`src/rtl/wb_stage.sv`:
```
// Write-back stage: MEM/WB pipeline register, write-back data mux, RET/RTI return sequencer.
// Latency 1 cycle from m_* to all outputs; stall freezes everything and suppresses pulses.
module wb_stage #(
    parameter int width = 16,
    parameter int PC_W  = 32
) (
    input  logic               clk,
    input  logic               rst,
    input  logic               stall,
    input  logic               flush,
    input  logic               m_valid,
    input  logic               m_RegWR,
    input  logic               m_mem_to_Reg,
    input  logic               m_portR,
    input  logic               m_pop_pc1,
    input  logic               m_pop_pc2,
    input  logic               m_pop_ccr,
    input  logic [2:0]         m_rdst,
    input  logic [width-1:0]   m_alu_result,
    input  logic [width-1:0]   m_mem_data,
    input  logic [width-1:0]   in_port,
    output logic [width-1:0]   Reg_data,
    output logic [2:0]         RW_In_addr,
    output logic               RW_Sig_in,
    output logic               fwd_en,
    output logic [2:0]         fwd_addr,
    output logic [width-1:0]   fwd_data,
    output logic [PC_W-1:0]    pc_ret,
    output logic               pc_ret_valid,
    output logic [2:0]         ccr_restore,
    output logic               ccr_restore_valid,
    output logic               seq_err
);

    typedef enum logic {IDLE = 1'b0, HI = 1'b1} state_t;

    logic               cap_valid;
    logic               adv;
    logic [width-1:0]   wdata_d;

    logic               valid_q;
    logic               regwr_q;
    logic [2:0]         rdst_q;
    logic [width-1:0]   wdata_q;

    state_t             state_q, state_d;
    logic [width-1:0]   hi_half_q, hi_half_d;
    logic [PC_W-1:0]    pc_ret_q, pc_ret_d;
    logic               pc_vld_q, pc_vld_d;
    logic [2:0]         ccr_q, ccr_d;
    logic               ccr_vld_q, ccr_vld_d;
    logic               err_q, err_d;

    assign cap_valid = m_valid & ~flush;
    assign adv       = cap_valid & ~stall;

    always_comb begin
        if (m_portR)
            wdata_d = in_port;
        else if (m_mem_to_Reg)
            wdata_d = m_mem_data;
        else
            wdata_d = m_alu_result;
    end

    // Invalid or flushed entries are captured as an all-zero bubble.
    always_ff @(posedge clk or negedge rst) begin
        if (!rst) begin
            valid_q <= 1'b0;
            regwr_q <= 1'b0;
            rdst_q  <= '0;
            wdata_q <= '0;
        end else if (!stall) begin
            valid_q <= cap_valid;
            regwr_q <= cap_valid & m_RegWR;
            rdst_q  <= cap_valid ? m_rdst : 3'd0;
            wdata_q <= cap_valid ? wdata_d : '0;
        end
    end

    always_comb begin
        state_d   = state_q;
        hi_half_d = hi_half_q;
        pc_ret_d  = pc_ret_q;
        pc_vld_d  = 1'b0;
        ccr_d     = ccr_q;
        ccr_vld_d = 1'b0;
        err_d     = err_q;
        if (adv) begin
            if (m_pop_pc1 && m_pop_pc2) begin
                err_d   = 1'b1;
                state_d = IDLE;
            end else begin
                case (state_q)
                    IDLE: begin
                        if (m_pop_pc1) begin
                            hi_half_d = m_mem_data;
                            state_d   = HI;
                        end else if (m_pop_pc2) begin
                            err_d = 1'b1;
                        end
                    end
                    HI: begin
                        if (m_pop_pc2) begin
                            pc_ret_d = {hi_half_q, m_mem_data};
                            pc_vld_d = 1'b1;
                            state_d  = IDLE;
                        end else if (m_pop_pc1) begin
                            err_d     = 1'b1;
                            hi_half_d = m_mem_data;
                        end
                    end
                    default: state_d = IDLE;
                endcase
            end
            if (m_pop_ccr) begin
                ccr_d     = m_mem_data[2:0];
                ccr_vld_d = 1'b1;
            end
        end
    end

    // Pulses are rebuilt every cycle from the next-state logic, so a stall forces them low.
    always_ff @(posedge clk or negedge rst) begin
        if (!rst) begin
            state_q   <= IDLE;
            hi_half_q <= '0;
            pc_ret_q  <= '0;
            pc_vld_q  <= 1'b0;
            ccr_q     <= '0;
            ccr_vld_q <= 1'b0;
            err_q     <= 1'b0;
        end else begin
            state_q   <= state_d;
            hi_half_q <= hi_half_d;
            pc_ret_q  <= pc_ret_d;
            pc_vld_q  <= pc_vld_d;
            ccr_q     <= ccr_d;
            ccr_vld_q <= ccr_vld_d;
            err_q     <= err_d;
        end
    end

    assign RW_Sig_in         = valid_q & regwr_q;
    assign RW_In_addr        = rdst_q;
    assign Reg_data          = wdata_q;
    assign fwd_en            = RW_Sig_in;
    assign fwd_addr          = RW_In_addr;
    assign fwd_data          = Reg_data;
    assign pc_ret            = pc_ret_q;
    assign pc_ret_valid      = pc_vld_q;
    assign ccr_restore       = ccr_q;
    assign ccr_restore_valid = ccr_vld_q;
    assign seq_err           = err_q;

endmodule

```
`config.mk`:
```
export PLATFORM = asap7
export DESIGN_NAME = wb_stage
export DESIGN_NICKNAME = d
export VERILOG_FILES = /design/src/rtl/wb_stage.sv
export SDC_FILE = /design/constraint.sdc
export NUM_CORES = 1
export LEC_CHECK = 0
export BUFFER_PORTS_ARGS = -buffer_cell BUFx2_ASAP7_75t_R
export CORE_UTILIZATION = 40
export CORNER = WC
export DETAILED_ROUTE_END_ITERATION = 12
export GPL_TIMING_DRIVEN = 0
export PLACE_DENSITY = 0.73
export SYNTH_ARGS = -nofsm -noshare
export SYNTH_HDL_FRONTEND = slang
export SYNTH_SLANG_ARGS = --single-unit
```
`constraint.sdc`:
```
# times in ps, capacitances in fF
create_clock -name clk -period 436 [get_ports clk]
set_input_delay 87.2 -clock clk [delete_from_list [all_inputs] [get_ports clk]]
set_output_delay 87.2 -clock clk [all_outputs]
set_load 2 [all_outputs]
```
==> results of run 1 <==
==> power breakdown <==
| part | switching, mW | internal [mW] | total, mW |
|---|---|---|---|
| clock network | 0.0561 | 0.0469 | 0.103 |
| registers | 0.0162 | 0.178 | 0.195 |
| logic | 0.0704 | 0.0768 | 0.148 |
==> path summary, 6_finish.rpt <==
kind / from / endpoint / slack [ps] / cells after the start
worst max-delay path: valid_q$_DFFE_PN0N_ / fwd_en / 63 / 3
worst min-delay path: m_pop_pc2 / state_q$_DFFE_PN0P_ / 11 / 2
worst max register to register: state_q$_DFFE_PN0P_ / pc_ret[10]$_DFFE_PN0P_ / 69 / 4
worst min register to register: hi_half_q[0]$_DFFE_PN0P_ / pc_ret[16]$_DFFE_PN0P_ / 79 / 1
max in group asynchronous: rst / Reg_data[10]$_DFFE_PN0N_ / 333 / 3
min in group asynchronous: rst / pc_ret[17]$_DFFE_PN0P_ / 15 / 2
==> synth_stat cells, drive strengths merged <==
master,instances
INV,82
DFFASRHQN,76
BUF,60
OA21,52
NAND2,36
OR3,18
AO21,17
AOI21,17
AND2,16
AO32,16
OR2,16
AO22,4
NOR2,2
OAI21,2
AND3,1
OR4,1
OR5,1
TIEHI,1
==> per-layer routing <==
layer	global-route usage, %	share of wire (%)	routed length [µm]	vias up
M1	-	-	-	1659
M6	0	0	0	0
M4	3.29	11	153	87
M3	16.7	47	636	316
M5	3.73	5.3	72	0
M2	19.1	37	498	2402
M7	0	0	0	-
==> area by class of cell <==
| type | instances | area [µm²] | share of cell area (%) |
|---|---|---|---|
| sequential | 76 | 28.8 | 38.1 |
| multi-input combinational | 199 | 19.5 | 25.8 |
| timing repair buffer | 141 | 10.8 | 14.3 |
| buffer | 60 | 5.37 | 7.10 |
| inverter | 82 | 3.62 | 4.78 |
| tie | 76 | 3.32 | 4.40 |
| tap | 88 | 2.57 | 3.40 |
| clock buffer | 12 | 1.37 | 1.81 |
| clock inverter | 3 | 0.248 | 0.328 |
==> worst max-delay path, cell delays in order (launching register included) <==
cell         delay [ps]
DFFASRHQNx1         108
NOR2x1               26
BUFx2                31
BUFx2                29
==> state kept, by name (all words and copies together), names as in the netlist, 3 cells and up <==
signal	count
ccr_restore	3
pc_ret	32
RW_In_addr	3
hi_half_q	16
Reg_data	16
==> layout by cell type, fill, tap and decap left out, drive strengths merged <==
master / count
AND2: 16
OA21: 52
OR5: 1
INV: 85
DFFASRHQN: 76
OR2: 16
OAI21: 2
AO22: 4
AO21: 17
NOR2: 2
TIEHI: 76
AND3: 1
BUF: 213
AOI21: 17
AO32: 16
OR3: 18
OR4: 1
NAND2: 36
==> kinds of logic after synthesis <==
kind of cell	Yosys count	synth area share [%]
buffers and inverters	142	15.7
AOI/OAI and AO/OA	108	19.9
and+or+nand+nor	91	14.1
DFF	76	50.3
other	1	0.0763
==> impl_metrics.json, run 1 <==
{
  "holdWs_ps": 10.8,
  "max-slew-margin-rel_pct": 72.7,
  "cts_sinks": 76,
  "arrival_ps": 286,
  "n_antenna_cell": 0,
  "ys_types": 25,
  "ys_top_cells_by_area": "DFFASRHQNx1 (50%), OA21x2 (9.3%), INVx1 (6.1%)",
  "dp.cells": 722,
  "dpl_cell_area_um2": 74.0,
  "rows": 44,
  "vias_per_cell": 6.06,
  "post-route-cell-area_um2": 75.6,
  "vias": 4464,
  "drc": 0,
  "ctsHoldBuffers": 0,
  "grt_use_total_pct": 8.70,
  "synth_seq_area_share_pct": 50.3,
  "ant_nets": 0,
  "stdcell_count": 737,
  "synth_top_area_share_pct": 50.3,
  "path_max_fanout": 2,
  "overflow": 0,
  "path_class": "reg -> out",
  "ir_drop_mv": 1.62,
  "grt_max_degree": 40,
  "required_ps": 349,
  "yosysTopAreaCell": "DFFASRHQNx1",
  "end_kind": "output port",
  "cts.clk_slew.worst_paths_ps": 36,
  "syn_area_um2": 57.3,
  "place_hpwl_um": 1080,
  "power.leakage_nw": 799,
  "postLayoutCoreUtil_pct": 53.3,
  "ioPinCount": 140,
  "setup_viol": 0,
  "start_util_pct": 40.4,
  "gp_congestion": 0.567,
  "min_period_ps": 373,
  "power_mw": 0.445,
  "grt_pass1_vias": 4283,
  "cts_tree": "built",
  "tightest_slew_ps": 87.2,
  "drv_cap": 0,
  "synthCells": 418,
  "area_growth_syn_to_layout_pct": 31.9,
  "fin_setup_tns_ps": 0,
  "numCtsBuffers": 9,
  "hold_violations": 0,
  "cts-htree-levels": 3,
  "slew_viol_final": 0,
  "drtIter0Drc": 53,
  "die_area_um2": 195,
  "fin_skew_ps": 5.90,
  "ys_ff_latch": 76,
  "cts_setup_buffers": 0,
  "clock.fmax_mhz": 2680,
  "grt_pass1_wl_um": 2110,
  "numPortBuffers": 139,
  "hold_path.class": "in -> reg",
  "totalWireLength_um": 1360,
  "coreArea_um2": 142,
  "status": "completed",
  "dpl_worst_slack_ps": 65.6,
  "setup_slack_ps": 62.7,
  "post-route-period-util_pct": 85.6,
  "wl_per_cell_um": 1.85,
  "synth_warnings": 1,
  "rsz0062_at_grt": "no",
  "detail_route.first_pass.iterations": 4,
  "cts_resized": 0,
  "root_buffer": "BUFx4",
  "drive_gt1_share_pct": 46.8,
  "worstSkewPairLatency_ps": 93,
  "power.density_nw_per_um2": 5890,
  "die_x_um": 14.0,
  "dieHeight_um": 14.0,
  "start_kind": "flip-flop",
  "cts.path.max_buffers": 2,
  "fin_nets": 707,
  "syn_avg_cell_area_um2": 0.137,
  "nFillCells": 789
}
No activity file was read; power rests on OpenSTA's default activity.
==> run 2: changes to the inputs <==
- PLACE_DENSITY: 0.73 -> 0.75
- clock period: 436 -> 311 ps (I/O delays scaled with it)
==> run 2 against run 1 <==
The run now ends with negative setup slack unresolved. Via count rose by 8.5%. Cell count increased by 9.1%. Die area stayed put. Clock power up 49%. Flip-flop and latch count unchanged. Power rose by 56%. Worst setup slack got worse by 95 ps. Clock skew increased by 0.71 ps. Non-clock buffer count is 66 higher. Critical path type unchanged. Critical endpoint unchanged. Largest cell class unchanged.
==> impl_metrics.json, run 2 (synthesis results as in run 1) <==
{
  "start_kind": "flip-flop",
  "top_layer": "M5",
  "hold_violations": 0,
  "min_to": "hi_half_q[4]$_DFFE_PN0P_",
  "gp_congestion": 0.583,
  "status": "complete, but fails checks",
  "min_delay_path_depth": 2,
  "wl_m2_um": 505,
  "path_max_fanout": 2,
  "area_growth_syn_to_layout_pct": 49.1,
  "r2r-end": "pc_ret[15]$_DFFE_PN0P_",
  "ff2ff_setup_slack_ps": -21,
  "drv_cap": 0,
  "power.leakage_nw": 1120,
  "arrival_ps": 281,
  "vias_per_cell": 6.02,
  "grt_max_degree": 22,
  "ioPinCount": 140,
  "drtIter0Drc": 98,
  "start_util_pct": 40.4,
  "coreArea_um2": 142,
  "largest_register_ffs": 32,
  "wl_m3_um": 730,
  "worstSkewPairLatency_ps": 94,
  "vias": 4844,
  "rows": 44,
  "numCtsBuffers": 9,
  "required_ps": 249,
  "fin_nets": 773,
  "cp_cell_sequence": "NOR2x1 > BUFx3 > BUFx6f",
  "final_cell_mix": "BUFx2 (138), DFFASRHQNx1 (76), TIEHIx1 (76)",
  "die_x_um": 14.0,
  "setup_viol": 51,
  "place_hpwl_um": 1110,
  "drive_gt1_share_pct": 54.9,
  "power.density_nw_per_um2": 8110,
  "grt_pass1_vias": 4551,
  "ir_drop_mv": 2.50,
  "root_buffer": "BUFx4",
  "setup_slack_ps": -32.2,
  "numPortBuffers": 139,
  "wl_per_cell_um": 1.85,
  "max-slew-margin-rel_pct": 55.2,
  "cts.clk_slew.worst_paths_ps": 39,
  "totalWireLength_um": 1490,
  "reg2reg_from": "state_q$_DFFE_PN0P_",
  "dr_wl_m4_um": 188,
  "critPathLaunch": "regwr_q$_DFFE_PN0N_",
  "cts_sinks": 76,
  "dieHeight_um": 14.0,
  "end_kind": "output port",
  "rsz0062_at_grt": "yes",
  "cts.path.max_buffers": 2,
  "clock.fmax_mhz": 2910,
  "die_area_um2": 195,
  "cpLargestDelayFamily": "flip-flops",
  "cts_tree": "built",
  "crit_path_top_delay_cell": "DFFASRHQNx1",
  "r2r_cells": 4,
  "fin_skew_ps": 6.61,
  "slew_viol_final": 0,
  "path_buf_inv": 2,
  "nFillCells": 738,
  "detail_route.first_pass.iterations": 3,
  "cpPeakStageDelay_ps": 103,
  "hold_path.class": "in -> reg",
  "n_antenna_cell": 0,
  "ant_nets": 0,
  "min_period_ps": 343,
  "layout_commonest_cell": "BUFx2",
  "drc": 0,
  "tightest_slew_ps": 143,
  "cts-htree-levels": 3,
  "holdWs_ps": 5.36,
  "violations": "negative setup slack",
  "grt_pass1_wl_um": 2250,
  "path_class": "reg -> out",
  "overflow": 0,
  "dpl_worst_slack_ps": -32.1,
  "grt_use_total_pct": 9.23,
  "post-route-period-util_pct": 110,
  "hp-start": "m_mem_data[4]"
}
[run 2: cell types whose count changed in the layout (fill, tap and decap cells not counted), moves of 2 or more]
cell and delta:
INVx4 -2, BUFx3 +51, BUFx16f -2, INVx1 -22, BUFx2 -35, BUFx6f +50, INVx2 +22, BUFx12f +4
[run 2: how the worst max path moves through the flow]
| stage | to | slack (ps) | cells past startpoint |
|---|---|---|---|
| after floorplan | pc_ret[13]$_DFFE_PN0P_ | -9 | 4 |
| after global placement | hi_half_q[2]$_DFFE_PN0P_ | -32 | 7 |
| after detailed placement | Reg_data[1]$_DFFE_PN0N_ | -32 | 6 |
| after CTS | fwd_en | -32 | 3 |
| after global routing | fwd_en | -48 | 3 |
| final | fwd_en | -32 | 3 |
[run 2: repair_timing]
item | in CTS | in global routing
hold endpoints to repair | 27 | 18
pin swaps | 3 | 3
setup buffers | 26 | 20
cloned | 1 | 1
gates resized for setup | 106 | 68
hold buffers | 8 | 10
setup endpoints to repair | 91 | 109
[run 2: area by class of cell]
class | instances | area [µm²] | area share [%]
Clock inverter | 4 | 0.365 | 0.427
Tap cell | 88 | 2.57 | 3.00
Clock buffer | 12 | 1.40 | 1.64
Tie cell | 76 | 3.32 | 3.89
Buffer | 59 | 5.77 | 6.76
Sequential cell | 76 | 28.8 | 33.7
Multi-Input combinational cell | 199 | 19.5 | 22.8
Inverter | 82 | 3.94 | 4.61
Timing Repair Buffer | 208 | 19.8 | 23.2
[run 2: metrics by stage]
step / total power, mW / util (%) / cells / TNS (ps) / cell area [µm²]
floorplan: 0.412 / - / 493 / -216 / 60.7
detailed placement: 0.486 / 52.3 / 723 / -1697 / 74.2
finish: 0.693 / 60.3 / 804 / -699 / 85.4
global placement: 0.481 / 51.7 / 720 / -1507 / 73.4
global route: 0.717 / 60.3 / 804 / -1566 / 85.4
CTS: 0.663 / 57.2 / 773 / -501 / 81.1
[run 2: metal layers]
layer	GRT usage (%)	up-vias
M7	0	-
M1	-	1792
M4	3.84	80
M2	19.5	2617
M3	18.4	355
M6	0	0
M5	3.54	0
[run 2: where the power goes]
part / total (mW) / internal, mW / switching, mW
sequential: 0.273 / 0.250 / 0.0231
clock: 0.153 / 0.0699 / 0.0828
combinational: 0.267 / 0.155 / 0.112
total: 0.693 / 0.474 / 0.218
==> run 3: changes to the inputs <==
- CORE_MARGIN: default -> 2
- CORE_UTILIZATION: 40 -> 25
- PLACE_DENSITY: 0.75 -> default
- PLACE_DENSITY_LB_ADDON: default -> 0.25
==> run 3 against run 2 <==
The flow still finishes with violations (negative setup slack). Sequential share of layout area shrank 0.72 points. Combinational power grew 3%. Non-clock buffer count grew 20. First-iteration DRC count grew 4.1%. Cell count grew 5.2%. Power grew 0.28%. Critical path depth is the same. Utilization shrank 21 points. Worst setup slack gained 2.3 ps. Global-route usage shrank 3.4 points. Critical path type unchanged. Critical endpoint unchanged.
==> impl_metrics.json, run 3 (synthesis results as in run 1) <==
{
  "status": "complete, but fails checks",
  "violations": "negative setup slack",
  "ir_drop_mv": 2.53,
  "ioPinCount": 140,
  "dp.cells": 744,
  "dpl_cell_area_um2": 74.7,
  "drtIter0Drc": 102,
  "power_mw": 0.695,
  "cts_sinks": 76,
  "wl_m3_um": 776,
  "area_growth_syn_to_layout_pct": 52.3,
  "end_kind": "output port",
  "power.density_nw_per_um2": 7960,
  "numCtsBuffers": 9,
  "totalWireLength_um": 1790,
  "n_antenna_cell": 0,
  "cts_tree": "built",
  "r2r_cells": 4,
  "clock.fmax_mhz": 2930,
  "path_class": "reg -> out",
  "fin_setup_tns_ps": -862,
  "detail_route.first_pass.iterations": 4,
  "dr_wl_m4_um": 185,
  "root_buffer": "BUFx4",
  "max-slew-margin-rel_pct": 71.3,
  "fin_skew_ps": 6.85,
  "start_util_pct": 25.6,
  "drc": 0,
  "grt_use_total_pct": 5.79,
  "stdcell_count": 846,
  "rows": 55,
  "postLayoutCoreUtil_pct": 39.0,
  "vias": 4843,
  "crit_end": "fwd_en",
  "fin_nets": 793,
  "drv_cap": 0,
  "hp-start": "stall",
  "numPortBuffers": 139,
  "final_cell_mix": "BUFx2 (151), BUFx3 (79), DFFASRHQNx1 (76), TIEHIx1 (76), INVx1 (64)",
  "hold_path.class": "in -> reg",
  "start_kind": "flip-flop",
  "dpl_worst_slack_ps": -41.3,
  "largest_register_ffs": 32,
  "slew_viol_final": 0,
  "cts.path.max_buffers": 2,
  "wl_m2_um": 705,
  "vias_per_cell": 5.72,
  "path_max_fanout": 2,
  "drive_gt1_share_pct": 55.3,
  "hold_violations": 0,
  "overflow": 0,
  "setup_slack_ps": -29.9,
  "grt_pass1_wl_um": 2620,
  "required_ps": 249,
  "cts-htree-levels": 3,
  "gp_congestion": 0.559,
  "post-route-period-util_pct": 110,
  "setup_viol": 58,
  "power.leakage_nw": 1130,
  "layout_commonest_cell": "BUFx2",
  "nFillCells": 1168,
  "grt_pass1_vias": 4628,
  "reg2reg_from": "state_q$_DFFE_PN0P_",
  "die_area_um2": 366,
  "r2r-end": "pc_ret[15]$_DFFE_PN0P_",
  "place_hpwl_um": 1370,
  "cts.clk_slew.worst_paths_ps": 39,
  "tightest_slew_ps": 91.9,
  "holdWs_ps": 4.44,
  "ant_nets": 0,
  "die_x_um": 19.1,
  "grt_max_degree": 30,
  "wl_per_cell_um": 2.11,
  "worstSkewPairLatency_ps": 95,
  "coreArea_um2": 224,
  "min_period_ps": 341,
  "post-route-cell-area_um2": 87.3,
  "rsz0062_at_grt": "yes",
  "dieHeight_um": 19.1,
  "min_delay_path_depth": 3,
  "critPathLaunch": "valid_q$_DFFE_PN0N_",
  "arrival_ps": 279,
  "ff2ff_setup_slack_ps": -23
}
==> run 3: cell types whose count changed in the layout (fill, tap and decap cells not counted), sizes merged <==
| cell | before | now |
|---|---|---|
| CKINVDC | 0 | 1 |
| INV | 86 | 87 |
| BUF | 279 | 297 |
==> run 3: final cells by class <==
class                           instances  area, µm²  share of cell area (%)
Timing Repair Buffer                  227       20.9                    23.9
Clock inverter                          6      0.773                   0.885
Clock buffer                           10       1.09                    1.25
Multi-Input combinational cell        199       19.5                    22.3
Inverter                               82       3.85                    4.41
Tap cell                              110       3.21                    3.67
Tie cell                               76       3.32                    3.81
Sequential cell                        76       28.8                    33.0
Buffer                                 60       5.86                    6.71
==> run 3: worst max-delay path, cell delays in order, from the launching register on <==
cell         delay [ps]
DFFASRHQNx1         105
NOR2x1               27
BUFx3                30
BUFx6f               23
==> run 3: metal layers <==
layer | vias to the layer above | track usage [%]
M7 | - | 0
M5 | 2 | 2.72
M3 | 285 | 10.5
M6 | 0 | 0
M4 | 99 | 3.07
M1 | 1832 | -
M2 | 2625 | 12.4
==> run 3: power by group <==
part	internal, mW	total (mW)	leakage (nW)	switching (mW)
clock	0.0582	0.149	27.5	0.0903
combinational	0.159	0.275	917	0.115
sequential	0.249	0.271	190	0.0217
==> run 3: worst min path at each step <==
| stage | endpoint | slack, ps |
|---|---|---|
| after CTS | hi_half_q[4]$_DFFE_PN0P_ | 0.3 |
| final | valid_q$_DFFE_PN0N_ | 4 |
| after global routing | valid_q$_DFFE_PN0N_ | 0.4 |
| after global placement | pc_ret[18]$_DFFE_PN0P_ | 86 |
| after floorplan | RW_In_addr[0]$_DFFE_PN0N_ | 34 |
| after detailed placement | pc_ret[22]$_DFFE_PN0P_ | 86 |
==> run 3: timing repair <==
| item | 4_1_cts | 5_1_grt |
|---|---|---|
| pin swaps | 4 | 3 |
| gates resized for setup | 149 | 27 |
| gates cloned | 1 | 2 |
| endpoints found under the setup margin | 109 | 111 |
| endpoints found under the hold margin | 41 | 3 |
| setup buffers | 36 | 23 |
| hold buffers | 21 | 3 |
